## config.mk

```make
export PLATFORM = asap7
export DESIGN_NAME = muldiv_sequencer_flat
export DESIGN_NICKNAME = d
export VERILOG_FILES = /design/src/rtl/muldiv_pkg.sv /design/src/rtl/muldiv_if.sv /design/src/rtl/muldiv_datapath.sv /design/src/rtl/muldiv_sequencer.sv /design/src/flat_wrapper.sv
export SDC_FILE = /design/constraint.sdc
export NUM_CORES = 1
export LEC_CHECK = 0
export BUFFER_PORTS_ARGS = -buffer_cell BUFx3_ASAP7_75t_R
export CORE_UTILIZATION = 40
export CORNER = BC
export CTS_CLUSTER_DIAMETER = 25
export DETAILED_ROUTE_END_ITERATION = 12
export HOLD_SLACK_MARGIN = 5.0
export PLACE_DENSITY = 0.58
export RECOVER_POWER = 50
export SETUP_SLACK_MARGIN = 20.0
export SYNTH_ARGS = -nofsm -noshare
export SYNTH_HDL_FRONTEND = slang
export SYNTH_SLANG_ARGS = --single-unit
export TNS_END_PERCENT = 30
```

## constraint.sdc

```tcl
# times in ps, capacitances in fF
create_clock -name clk -period 1155 [get_ports clk]
set_clock_uncertainty 5 [all_clocks]
set_input_delay 231 -clock clk [delete_from_list [all_inputs] [get_ports clk]]
set_output_delay 231 -clock clk [all_outputs]
set_load 2 [all_outputs]
```

## src/rtl/muldiv_pkg.sv

```systemverilog
// Shared definitions for the RV32M multiply/divide unit: funct3 encodings,
// controller state encoding and the funct7 value that selects the M extension.
package muldiv_pkg;

    // M-extension operation select (funct3)
    localparam logic [2:0] MD_MUL    = 3'b000;
    localparam logic [2:0] MD_MULH   = 3'b001;
    localparam logic [2:0] MD_MULHSU = 3'b010;
    localparam logic [2:0] MD_MULHU  = 3'b011;
    localparam logic [2:0] MD_DIV    = 3'b100;
    localparam logic [2:0] MD_DIVU   = 3'b101;
    localparam logic [2:0] MD_REM    = 3'b110;
    localparam logic [2:0] MD_REMU   = 3'b111;

    // funct7 that marks an OP instruction as M-extension (used by decode)
    localparam logic [6:0] FUNCT7_MEXT = 7'b0000001;

    typedef enum logic [1:0] {
        ST_IDLE  = 2'b00,
        ST_CALC  = 2'b01,
        ST_FINAL = 2'b10,
        ST_DONE  = 2'b11
    } md_state_e;

    // All divide/remainder encodings have funct3[2] set
    function automatic logic md_is_div(input logic [2:0] f3);
        return f3[2];
    endfunction

endpackage

```

## src/rtl/muldiv_if.sv

```systemverilog
// Request/response bundle between the execute-stage control and the
// multiply/divide sequencer.
interface muldiv_if #(
    parameter int XLEN = 32
);
    logic            start;
    logic            flush;
    logic [2:0]      funct3;
    logic [XLEN-1:0] rs1;
    logic [XLEN-1:0] rs2;
    logic            busy;
    logic            done;
    logic [XLEN-1:0] result;

    modport master (
        output start, flush, funct3, rs1, rs2,
        input  busy, done, result
    );

    modport slave (
        input  start, flush, funct3, rs1, rs2,
        output busy, done, result
    );
endinterface

```

## src/rtl/muldiv_datapath.sv

```systemverilog
// Iterative shift-add multiplier / restoring divider datapath. Operands are
// reduced to magnitudes at load; signs are re-applied in the finalize cycle.
module muldiv_datapath
    import muldiv_pkg::*;
#(
    parameter int XLEN = 32
) (
    input  logic            clk,
    input  logic            reset_n,
    input  logic            i_load,
    input  logic            i_step,
    input  logic            i_finalize,
    input  logic [2:0]      i_funct3,
    input  logic [XLEN-1:0] i_rs1,
    input  logic [XLEN-1:0] i_rs2,
    input  logic            i_dz,
    input  logic            i_ovf,
    output logic [XLEN-1:0] o_result
);

    // Multiply: r_hi = partial product high half, r_lo = multiplier shifting out.
    // Divide:   r_hi = partial remainder, r_lo = dividend shifting out / quotient in.
    logic [XLEN-1:0] r_hi;
    logic [XLEN-1:0] r_lo;
    logic [XLEN-1:0] r_opb;
    logic [2:0]      r_funct3;
    logic            r_neg_prod;
    logic            r_neg_quo;
    logic            r_neg_rem;
    logic            r_dz;
    logic            r_ovf;
    logic [XLEN-1:0] r_result;

    logic            w_a_signed;
    logic            w_b_signed;
    logic            w_sa;
    logic            w_sb;
    logic [XLEN-1:0] w_abs_a;
    logic [XLEN-1:0] w_abs_b;
    logic [XLEN:0]   w_mul_sum;
    logic [XLEN:0]   w_shift;
    logic [XLEN-1:0] w_trial;
    logic            w_ge;
    logic [2*XLEN-1:0] w_prod_fix;
    logic [XLEN-1:0] w_quo_fix;
    logic [XLEN-1:0] w_rem_fix;
    logic [XLEN-1:0] w_final;

    assign w_a_signed = (i_funct3 == MD_MUL) || (i_funct3 == MD_MULH) ||
                        (i_funct3 == MD_MULHSU) || (i_funct3 == MD_DIV) ||
                        (i_funct3 == MD_REM);
    assign w_b_signed = (i_funct3 == MD_MUL) || (i_funct3 == MD_MULH) ||
                        (i_funct3 == MD_DIV) || (i_funct3 == MD_REM);
    assign w_sa    = w_a_signed & i_rs1[XLEN-1];
    assign w_sb    = w_b_signed & i_rs2[XLEN-1];
    assign w_abs_a = w_sa ? ('0 - i_rs1) : i_rs1;
    assign w_abs_b = w_sb ? ('0 - i_rs2) : i_rs2;

    // Multiply step: conditional add, then shift the carry back into the pair
    assign w_mul_sum = {1'b0, r_hi} + (r_lo[0] ? {1'b0, r_opb} : '0);

    // Divide step: shift one dividend bit into the remainder, trial-subtract
    assign w_shift = {r_hi, r_lo[XLEN-1]};
    assign w_ge    = (w_shift >= {1'b0, r_opb});
    assign w_trial = w_shift[XLEN-1:0] - r_opb;

    assign w_prod_fix = r_neg_prod ? ('0 - {r_hi, r_lo}) : {r_hi, r_lo};
    assign w_quo_fix  = r_neg_quo  ? ('0 - r_lo) : r_lo;
    assign w_rem_fix  = r_neg_rem  ? ('0 - r_hi) : r_hi;

    // Select the architectural result and apply the divide special cases
    always_comb begin
        w_final = '0;
        case (r_funct3)
            MD_MUL:                       w_final = w_prod_fix[XLEN-1:0];
            MD_MULH, MD_MULHSU, MD_MULHU: w_final = w_prod_fix[2*XLEN-1:XLEN];
            MD_DIV, MD_DIVU: begin
                if (r_dz)
                    w_final = '1;
                else if (r_ovf)
                    w_final = {1'b1, {(XLEN-1){1'b0}}};
                else
                    w_final = w_quo_fix;
            end
            default: begin
                if (r_ovf)
                    w_final = '0;
                else
                    w_final = w_rem_fix;
            end
        endcase
    end

    // Operand load, per-cycle iteration and result capture
    always_ff @(posedge clk) begin
        if (!reset_n) begin
            r_hi       <= '0;
            r_lo       <= '0;
            r_opb      <= '0;
            r_funct3   <= MD_MUL;
            r_neg_prod <= 1'b0;
            r_neg_quo  <= 1'b0;
            r_neg_rem  <= 1'b0;
            r_dz       <= 1'b0;
            r_ovf      <= 1'b0;
            r_result   <= '0;
        end else if (i_load) begin
            r_funct3   <= i_funct3;
            r_neg_prod <= w_sa ^ w_sb;
            r_neg_quo  <= w_sa ^ w_sb;
            r_neg_rem  <= w_sa;
            r_dz       <= i_dz;
            r_ovf      <= i_ovf;
            if (md_is_div(i_funct3)) begin
                // On divide-by-zero the remainder is the dividend itself;
                // preloading it lets the normal sign fixup produce rs1.
                r_hi  <= i_dz ? w_abs_a : '0;
                r_lo  <= w_abs_a;
                r_opb <= w_abs_b;
            end else begin
                r_hi  <= '0;
                r_lo  <= w_abs_b;
                r_opb <= w_abs_a;
            end
        end else if (i_step) begin
            if (md_is_div(r_funct3)) begin
                r_hi <= w_ge ? w_trial : w_shift[XLEN-1:0];
                r_lo <= {r_lo[XLEN-2:0], w_ge};
            end else begin
                r_hi <= w_mul_sum[XLEN:1];
                r_lo <= {w_mul_sum[0], r_lo[XLEN-1:1]};
            end
        end else if (i_finalize) begin
            r_result <= w_final;
        end
    end

    assign o_result = r_result;

endmodule

```

## src/rtl/muldiv_sequencer.sv

```systemverilog
// Multi-cycle RV32M controller: accepts a request in IDLE, runs XLEN
// iterations (or skips them for the divide special cases), finalizes,
// pulses done, and holds busy for the whole operation.
module muldiv_sequencer
    import muldiv_pkg::*;
#(
    parameter int XLEN  = 32,
    parameter int CNT_W = $clog2(XLEN)
) (
    input  logic   clk,
    input  logic   reset_n,
    muldiv_if.slave bus
);

    md_state_e       r_state;
    logic [CNT_W-1:0] r_cnt;
    logic            r_busy;
    logic            r_done;

    logic            w_dz;
    logic            w_ovf;
    logic            w_load;
    logic            w_step;
    logic            w_finalize;
    logic [XLEN-1:0] w_result;

    // Divide special cases bypass the iteration loop
    assign w_dz  = md_is_div(bus.funct3) && (bus.rs2 == '0);
    assign w_ovf = ((bus.funct3 == MD_DIV) || (bus.funct3 == MD_REM)) &&
                   (bus.rs1 == {1'b1, {(XLEN-1){1'b0}}}) && (bus.rs2 == '1);

    // flush suppresses every datapath update, so a killed op leaves result intact
    assign w_load     = (r_state == ST_IDLE)  && bus.start && !bus.flush;
    assign w_step     = (r_state == ST_CALC)  && !bus.flush;
    assign w_finalize = (r_state == ST_FINAL) && !bus.flush;

    // Control FSM with registered busy/done
    always_ff @(posedge clk) begin
        if (!reset_n) begin
            r_state <= ST_IDLE;
            r_cnt   <= '0;
            r_busy  <= 1'b0;
            r_done  <= 1'b0;
        end else if (bus.flush) begin
            r_state <= ST_IDLE;
            r_cnt   <= '0;
            r_busy  <= 1'b0;
            r_done  <= 1'b0;
        end else begin
            case (r_state)
                ST_IDLE: begin
                    r_done <= 1'b0;
                    if (bus.start) begin
                        r_cnt   <= '0;
                        r_busy  <= 1'b1;
                        r_state <= (w_dz || w_ovf) ? ST_FINAL : ST_CALC;
                    end
                end
                ST_CALC: begin
                    r_cnt <= r_cnt + 1'b1;
                    if (r_cnt == CNT_W'(XLEN-1))
                        r_state <= ST_FINAL;
                end
                ST_FINAL: begin
                    r_done  <= 1'b1;
                    r_state <= ST_DONE;
                end
                default: begin
                    r_done  <= 1'b0;
                    r_busy  <= 1'b0;
                    r_state <= ST_IDLE;
                end
            endcase
        end
    end

    muldiv_datapath #(
        .XLEN(XLEN)
    ) u_datapath (
        .clk        (clk),
        .reset_n    (reset_n),
        .i_load     (w_load),
        .i_step     (w_step),
        .i_finalize (w_finalize),
        .i_funct3   (bus.funct3),
        .i_rs1      (bus.rs1),
        .i_rs2      (bus.rs2),
        .i_dz       (w_dz),
        .i_ovf      (w_ovf),
        .o_result   (w_result)
    );

    assign bus.busy   = r_busy;
    assign bus.done   = r_done;
    assign bus.result = w_result;

endmodule

```

## src/flat_wrapper.sv

```systemverilog
// flat-port wrapper written by rule: the top's interface ports become plain ports
module muldiv_sequencer_flat import muldiv_pkg::*;
#(
    parameter int XLEN  = 32,
    parameter int CNT_W = $clog2(XLEN)
)
  (clk, reset_n, bus_start, bus_flush, bus_funct3, bus_rs1, bus_rs2, bus_busy, bus_done, bus_result);
  muldiv_if #(.XLEN(XLEN)) bus_i ();
  input  logic clk;
  input  logic reset_n;
  input wire logic [$bits(bus_i.start)-1:0] bus_start;
  input wire logic [$bits(bus_i.flush)-1:0] bus_flush;
  input wire logic [$bits(bus_i.funct3)-1:0] bus_funct3;
  input wire logic [$bits(bus_i.rs1)-1:0] bus_rs1;
  input wire logic [$bits(bus_i.rs2)-1:0] bus_rs2;
  output wire logic [$bits(bus_i.busy)-1:0] bus_busy;
  output wire logic [$bits(bus_i.done)-1:0] bus_done;
  output wire logic [$bits(bus_i.result)-1:0] bus_result;
  assign bus_i.start = bus_start;
  assign bus_i.flush = bus_flush;
  assign bus_i.funct3 = bus_funct3;
  assign bus_i.rs1 = bus_rs1;
  assign bus_i.rs2 = bus_rs2;
  assign bus_busy = bus_i.busy;
  assign bus_done = bus_i.done;
  assign bus_result = bus_i.result;
  muldiv_sequencer #(.XLEN(XLEN), .CNT_W(CNT_W)) u_core (.clk(clk), .reset_n(reset_n), .bus(bus_i));
endmodule
```

==> results.py, run 1 <==
metrics = {
    "run_status": {
        "status": "finished, final reports clean",
    },
    "finish": {
        "final_layout_size_suffix_gt1_share_pct": 43.0,
        "fin_util_pct": 41.9,
        "register_area_um2": 42.0,
        "multi_input_area_um2": 215,
        "areaGrowthSynthToFinish_pct": 3.34,
        "antennaDiodeCount": 0,
        "finalNetCount": 2404,
        "nFillCells": 3499,
    },
    "synth": {
        "yosysSeqAreaShare_pct": 15.0,
        "synthTopCellsByCount": "XNOR2x2 (248), AO21x1 (220), BUFx2 (194)",
        "yosys-top-cells-area": "DFFHQNx1 (15%), XNOR2x2 (14%), AO21x1 (6.9%), OA211x2 (6.7%), BUFx2 (5.0%)",
        "synth_top_area_share_pct": 15.0,
        "synthesis.area_um2": 280,
        "syn_area_per_cell_um2": 0.116,
        "synth_seq_cells": 144,
        "synth_flop_cell": "DFFHQNx1",
        "syn_nets": 2482,
        "synth_compound_area_share_pct": 32.4,
        "netlist_instances": 2409,
        "synth.most_common_cell": "XNOR2x2",
        "yosysUniqueCellTypes": 50,
        "synth_top_cell_by_area": "DFFHQNx1",
        "synth_warnings": 1,
        "synth-simple-area-share_pct": 26.3,
        "synth_fa_ha_area_share_pct": 1.50,
        "synth_comb_area_leader": "compound AO/OA/AOI/OAI gates",
        "async_flop_share_pct": 0,
        "synth_xor_area_share_pct": 16.4,
    },
    "setup_path": {
        "path_class": "in -> reg",
        "arrival_ps": 614,
        "cp-start-kind": "input pin",
        "crit_required_ps": 1200,
        "end_kind": "flip-flop",
        "cp_max_fo": 52,
    },
    "clock_tree": {
        "numCtsBuffers": 17,
        "cts-root-buf": "BUFx8",
        "insertion_delay_ps": 66,
        "htreeDepth": 4,
        "cts_tree": "built",
        "postCtsSetupBuffers": 0,
        "clk_path_buf_depth": 2,
        "cts_resized": 0,
        "hold_buffers": 0,
        "clk_pin_slew_ps": 11,
        "clkSinkCount": 144,
    },
    "route": {
        "wl_per_cell_um": 3.61,
        "first_pass_iters": 5,
        "wl_m2_mm": 3.34,
        "drt_iter0_markers": 609,
        "drc": 0,
        "wl_mm": 9.35,
        "m4_length_mm": 1.33,
        "post_drt_via_cell_ratio": 9.41,
        "ant_nets": 0,
        "wl_m3_mm": 4.47,
        "top_layer_used": "M6",
        "vias": 24300,
    },
    "floorplan": {
        "initial_core_util_pct": 40.5,
        "ios": 105,
        "rows": 97,
        "coreArea_um2": 692,
        "die_h_um": 28.5,
        "dieArea_um2": 810,
        "fp.dieW_um": 28.5,
    },
    "flow_run": {
        "max-cap-violations": 0,
    },
    "power": {
        "p_leak_nw": 202,
        "vdd_drop_max_mv": 1.55,
        "p_per_area_nw_per_um2": 3380,
    },
    "sta": {
        "worstMarginPinSlew_ps": 236,
        "tns_ps": 0,
        "finalSetupViolations": 0,
        "period_needed_ps": 569,
        "grt_setup_unrepaired": "no",
        "slew_headroom_pct": 26.2,
        "finalWorstSetupSlack_ps": 586,
        "max_freq_mhz": 1760,
        "drv_slew": 0,
        "finalCritPeriodShare_pct": 49.3,
        "final_hold_viol_count": 0,
    },
    "placed_design": {
        "port_buffers": 104,
        "gp_congestion": 0.654,
        "dp_slack_ps": 560,
        "dp_hpwl_mm": 7.02,
    },
    "grt": {
        "grt_pass1_wl_mm": 13.2,
        "grt_max_degree": 85,
        "overflow": 0,
        "grt.total_usage_pct": 13.5,
        "grt_pass1_vias": 20600,
    },
    "worst_hold_path": {
        "hold_path_class": "reg -> reg",
    },
}
[routing by layer]
metal	track usage, %	vias up
M6	0	0
M2	30.7	13500
M3	26.9	2055
M7	0	-
M5	2.31	4
M4	5.92	193
M1	-	8550
[final timing paths]
check                                         start                                 endpoint  slack (ps)  depth (start not counted)
min reg2reg            u_core.bus.done$_SDFFE_PP0N_             u_core.bus.done$_SDFFE_PP0N_          45                          2
min                    u_core.bus.done$_SDFFE_PP0N_             u_core.bus.done$_SDFFE_PP0N_          45                          2
max reg2reg  u_core.u_datapath.r_hi[7]$_SDFFE_PN0P_  u_core.u_datapath.r_hi[29]$_SDFFE_PN0P_         642                         11
max                                       bus_flush  u_core.u_datapath.r_lo[31]$_SDFFE_PN0P_         586                          8
[layout make-up]
cell class	count	area share, %
Multi-Input combinational cell	1883	74.1
Clock buffer	22	2.34
Timing Repair Buffer	117	3.38
Clock inverter	10	0.640
Tap cell	243	2.45
Sequential cell	144	14.5
Inverter	168	2.56
[worst max-delay path: stages]
cell and delay (ps):
BUFx2 14, INVx1 39, NAND2x1 111, BUFx2 89, AND2x2 52, AO221x1 29
AO221x1 15, OA211x2 20
[through the flow]
step	hold slack, ps	instances	total power [W]	instance area (um^2)
after detailed placement	44.1	2555	0.000689	282
after CTS	44.6	2587	0.000973	290
after global routing	46.5	2587	0.000997	290
final	44.7	2587	0.000979	290
after global placement	42.8	2553	0.000686	281
after floorplan	41.9	2409	0.000626	280
[registers in the layout, indices dropped and copies added, names as in the netlist]
register and count:
u_core.bus.busy 1, u_core.bus.done 1, u_core.r_cnt 5, u_core.r_state 2
u_core.u_datapath.o_result 32, u_core.u_datapath.r_dz 1, u_core.u_datapath.r_funct3 3, u_core.u_datapath.r_hi 32
u_core.u_datapath.r_lo 32, u_core.u_datapath.r_neg_quo 1, u_core.u_datapath.r_neg_rem 1, u_core.u_datapath.r_opb 32
u_core.u_datapath.r_ovf 1
[cell families after synthesis]
group / Yosys count
AOI/OAI and AO/OA: 772
xor gates and xnor gates: 287
adders and majority gates: 31
buffers and inverters: 382
DFF: 144
and+or+nand+nor: 793
[power by group]
group          internal [W]  switching, W  total [W]
clock              0.000178      0.000109   0.000288
combinational      0.000230      0.000210   0.000440
sequential         0.000205     0.0000464   0.000251
[cell usage in the layout, fill, tap and decap left out, types with 53 or more instances in the layout]
cell type,count
INVx1,164
BUFx3,71
AND2x2,128
AO221x1,69
OA211x2,160
NAND2x1,129
AO21x1,221
OR3x1,113
DFFHQNx1,142
OA21x2,134
AND4x1,53
XNOR2x2,248
AND3x1,95
OR4x1,53
OR2x2,65
NOR2x1,95
Note: power is estimated with default switching activity, not from simulation.
==> run 2, diff against run 1 <==
- clock period: 1155 -> 564 ps (I/O delays scaled with it)
==> run 2 against run 1 <==
Compared with the run above:
- total power grew 100%
- routed wire length shrank 1.4%
- critical path type is now reg -> reg
- core utilization grew 0.38 points
- sequential power grew 97%
- combinational power grew 110%
==> results.py, run 2 (synthesized netlist as in run 1, its figures left out) <==
metrics = {
    "clock_tree": {
        "cts_resized": 0,
        "htreeDepth": 4,
        "hold_buffers": 0,
        "clk_path_buf_depth": 2,
        "numCtsBuffers": 17,
        "insertion_delay_ps": 65,
        "postCtsSetupBuffers": 0,
        "cts-root-buf": "BUFx8",
        "clk_pin_slew_ps": 11,
        "clkSinkCount": 144,
        "cts_tree": "built",
    },
    "floorplan": {
        "fp.dieW_um": 28.5,
        "dieArea_um2": 810,
        "ios": 105,
        "initial_core_util_pct": 40.5,
        "die_h_um": 28.5,
        "rows": 97,
        "coreArea_um2": 692,
    },
    "sta": {
        "drv_slew": 0,
        "slew_headroom_pct": 11.1,
        "period_needed_ps": 450,
        "tns_ps": 0,
        "grt_setup_unrepaired": "no",
        "finalCritPeriodShare_pct": 79.8,
        "max_freq_mhz": 2220,
        "finalSetupViolations": 0,
        "final_hold_viol_count": 0,
        "worstMarginPinSlew_ps": 284,
        "finalWorstSetupSlack_ps": 114,
    },
    "setup_path": {
        "cp-start-kind": "flip-flop",
        "crit_required_ps": 608,
        "path_class": "reg -> reg",
        "startpoint": "u_core.u_datapath.r_hi[14]$_SDFFE_PN0P_",
        "arrival_ps": 494,
        "r2r-start": "u_core.u_datapath.r_hi[14]$_SDFFE_PN0P_",
        "end_kind": "flip-flop",
        "cp_max_fo": 17,
    },
    "grt": {
        "grt.total_usage_pct": 13.2,
        "grt_pass1_wl_mm": 12.9,
        "grt_pass1_vias": 20400,
        "overflow": 0,
        "grt_max_degree": 81,
    },
    "finish": {
        "antennaDiodeCount": 0,
        "finalNetCount": 2437,
        "final_cell_mix": "XNOR2x2 (248), AO21x1 (220), INVx1 (164)",
        "areaGrowthSynthToFinish_pct": 4.28,
        "final_layout_size_suffix_gt1_share_pct": 43.9,
        "nFillCells": 3546,
        "final_common_cell": "XNOR2x2",
    },
    "placed_design": {
        "gp_congestion": 0.637,
        "dp_hpwl_mm": 7.04,
        "port_buffers": 104,
        "dp_slack_ps": 97.4,
    },
    "route": {
        "wl_mm": 9.22,
        "vias": 24200,
        "post_drt_via_cell_ratio": 9.24,
        "ant_nets": 0,
        "first_pass_iters": 5,
        "wl_per_cell_um": 3.52,
        "drc": 0,
        "drt_iter0_markers": 720,
    },
    "flow_run": {
        "max-cap-violations": 0,
    },
    "power": {
        "p_per_area_nw_per_um2": 6760,
        "p_leak_nw": 206,
        "vdd_drop_max_mv": 2.85,
    },
    "run_status": {
        "status": "finished, final reports clean",
    },
    "worst_hold_path": {
        "min-delay-start": "u_core.r_cnt[3]$_SDFFE_PP0P_",
        "hold_path_class": "reg -> reg",
    },
}
run 2: changes by cell type in the layout (fill, tap and decap cells not counted), sizes merged:
cell	before	now
BUF	139	172
run 2: final timing paths:
kind / end / slack, ps / cells after the start
worst max register to register: u_core.u_datapath.r_hi[9]$_SDFFE_PN0P_ / 114 / 10
worst min-delay path: u_core.r_cnt[3]$_SDFFE_PP0P_ / 44 / 2
worst min register to register: u_core.r_cnt[3]$_SDFFE_PP0P_ / 44 / 2
worst max-delay path: u_core.u_datapath.r_hi[9]$_SDFFE_PN0P_ / 114 / 10
run 2: critical path, stage by stage (launching register included):
cell      delay (ps)
DFFHQNx1          84
INVx1             51
AO22x1            34
AO32x1            29
OA211x2           24
OR3x1             48
AOI21x1           60
BUFx6f            30
OA21x2            22
AO221x1           21
AOI221x1          12
run 2: metrics by stage:
stage	instance area (um^2)	hold WS, ps	util, %	total power (W)	instances
2_1_floorplan	280	41.9	-	0.00128	2409
3_3_place_gp	285	43.0	41.1	0.00141	2587
3_5_place_dp	285	43.5	41.2	0.00141	2588
4_1_cts	293	44.0	42.3	0.00196	2620
5_1_grt	292	44.8	42.2	0.00201	2620
6_report	292	43.9	42.2	0.00198	2620
run 2: cell type report:
class / instances / area [um^2] / area share (%)
Clock buffer: 22 / 6.40 / 2.19
Clock inverter: 10 / 1.72 / 0.589
Inverter: 168 / 7.41 / 2.54
Multi-Input combinational cell: 1883 / 215 / 73.5
Sequential cell: 144 / 42.0 / 14.4
Tap cell: 243 / 7.09 / 2.43
Timing Repair Buffer: 150 / 12.9 / 4.41
run 2: layer usage:
metal  vias up  GRT usage [%]  wire length (um)
M7           -              0                 0
M6           0              0                 6
M5           4           2.67               239
M4         185           4.25              1150
M3        1953           26.8              4460
M2       13500           30.5              3360
M1        8617              -                 -
run 2: power breakdown:
group | leakage [nW] | switching (W) | internal, W
Clock | 7.29 | 0.000212 | 0.000341
Combinational | 175 | 0.000449 | 0.000478
Sequential | 23.6 | 0.0000752 | 0.000419
==> run 3, diff against run 2 <==
- clock period: 564 -> 420 ps (I/O delays scaled with it)
==> run 3 against run 2 <==
Compared with the run above:
- via count grew 1.9%
- die area is the same
- flip-flop and latch count is the same
- sequential share of layout area shrank 0.29 points
- fmax grew 14%
- count of clock-buffer cells in the layout grew 3
- routed wire length grew 1.4%
- total power grew 36%
==> results.py, run 3 (synthesized netlist as in run 1, its figures left out) <==
metrics = {
    "run_status": {
        "status": "finished, final reports clean",
    },
    "clock_tree": {
        "insertion_delay_ps": 66,
        "htreeDepth": 4,
        "postCtsSetupBuffers": 0,
        "numCtsBuffers": 17,
        "cts_resized": 0,
        "hold_buffers": 0,
        "clkSinkCount": 144,
        "clk_pin_slew_ps": 12,
        "cts-root-buf": "BUFx8",
        "cts_tree": "built",
        "clk_path_buf_depth": 2,
    },
    "placed_design": {
        "port_buffers": 104,
        "place_area_um2": 291,
        "gp_congestion": 0.640,
        "dp_hpwl_mm": 7.42,
    },
    "sta": {
        "worstMarginPinSlew_ps": 181,
        "grt_setup_unrepaired": "no",
        "slew_headroom_pct": 43.3,
        "period_needed_ps": 396,
        "finalCritPeriodShare_pct": 94.3,
        "max_freq_mhz": 2530,
        "tns_ps": 0,
        "final_hold_viol_count": 0,
        "drv_slew": 0,
        "finalSetupViolations": 0,
    },
    "route": {
        "wl_m3_mm": 4.62,
        "drc": 0,
        "wl_mm": 9.35,
        "wl_per_cell_um": 3.48,
        "first_pass_iters": 5,
        "wl_m2_mm": 3.39,
        "vias": 24700,
        "drt_iter0_markers": 763,
        "ant_nets": 0,
        "post_drt_via_cell_ratio": 9.18,
        "m4_length_mm": 1.02,
    },
    "floorplan": {
        "dieArea_um2": 810,
        "die_h_um": 28.5,
        "rows": 97,
        "initial_core_util_pct": 40.5,
        "coreArea_um2": 692,
        "fp.dieW_um": 28.5,
        "ios": 105,
    },
    "finish": {
        "final_common_cell": "XNOR2x2",
        "final_area_um2": 298,
        "final_cell_mix": "XNOR2x2 (248), AO21x1 (220), BUFx3 (169)",
        "final_layout_size_suffix_gt1_share_pct": 45.5,
        "nFillCells": 3638,
        "fin_util_pct": 43.1,
        "multi_input_area_um2": 215,
        "register_area_um2": 42.0,
        "finalNetCount": 2504,
        "antennaDiodeCount": 0,
        "areaGrowthSynthToFinish_pct": 6.39,
    },
    "setup_path": {
        "crit_required_ps": 461,
        "crit_path_max_incr_delay_ps": 68,
        "r2r-start": "u_core.u_datapath.r_lo[0]$_SDFFE_PN0P_",
        "worstPathCellList": "BUFx6f -> OR5x1 -> AO33x2 -> OR5x1 -> AO211x2 -> OA211x2 -> OAI21x1 -> XNOR2x2 -> AO221x1 -> AOI221x1",
        "startpoint": "u_core.u_datapath.r_lo[0]$_SDFFE_PN0P_",
        "path_class": "reg -> reg",
        "cp_max_fo": 47,
        "arrival_ps": 437,
        "crit_path_top_delay_cell": "DFFHQNx3",
        "end_kind": "flip-flop",
        "cp-start-kind": "flip-flop",
        "cpMostUsedCell": "OR5x1",
    },
    "grt": {
        "grt.total_usage_pct": 13.5,
        "grt_pass1_vias": 20600,
        "grt_use_m2_pct": 30.7,
        "use_m4_pct": 3.99,
        "grt-busiest-layer": "M2",
        "overflow": 0,
        "grt_pass1_wl_mm": 13.1,
        "grt_use_m3_pct": 27.5,
        "grt_max_degree": 61,
    },
    "worst_hold_path": {
        "hold_path_class": "in -> reg",
        "min-delay-start": "bus_funct3[0]",
    },
    "power": {
        "vdd_drop_max_mv": 3.69,
        "p_leak_nw": 213,
        "p_per_area_nw_per_um2": 9030,
    },
    "flow_run": {
        "max-cap-violations": 0,
    },
}
[run 3: per-stage QoR]
step	power (W)	setup WS [ps]	hold slack (ps)	cells
2_1_floorplan	0.00173	9.55	41.9	2409
3_3_place_gp	0.00192	23.2	41.0	2655
3_5_place_dp	0.00192	22.2	41.8	2655
4_1_cts	0.00267	39.2	37.3	2687
5_1_grt	0.00274	25.1	35.4	2687
6_report	0.00269	24.1	38.9	2687
[run 3: worst max-delay path: cells and delay by family, from the launching register on]
family / cells / cell delay, ps
buffers and inverters: 1 / 29
DFF: 1 / 68
xor gates and xnor gates: 1 / 27
AOI/OAI and AO/OA: 6 / 135
and+or+nand+nor: 2 / 82
[run 3: area by class of cell]
cell class                      instances  share of cell area, %
Clock buffer                           25                   2.36
Inverter                              168                   2.49
Multi-Input combinational cell       1883                   72.0
Clock inverter                          7                  0.372
Sequential cell                       144                   14.1
Timing Repair Buffer                  217                   6.28
Tap cell                              243                   2.38
[run 3: final timing paths]
kind,slack [ps],end,cells past startpoint
hold / removal,39,u_core.u_datapath.r_funct3[0]$_SDFFE_PN0P_,2
hold reg to reg,42,u_core.u_datapath.r_opb[5]$_SDFFE_PN0P_,1
setup / recovery,24,u_core.u_datapath.r_hi[27]$_SDFFE_PN0P_,10
setup reg to reg,24,u_core.u_datapath.r_hi[27]$_SDFFE_PN0P_,10
[run 3: routing by layer]
metal  part of all wire [%]  up-vias
M1                        -     8752
M2                       36    13900
M3                       49     1864
M4                       11      180
M5                      3.4        0
M6                        0        0
M7                        0        -
[run 3: power breakdown]
part	internal, W	total, W	switching (W)
sequential	0.000563	0.000627	0.0000643
clock	0.000491	0.000762	0.000271
combinational	0.000650	0.00130	0.000653
total	0.00170	0.00269	0.000988
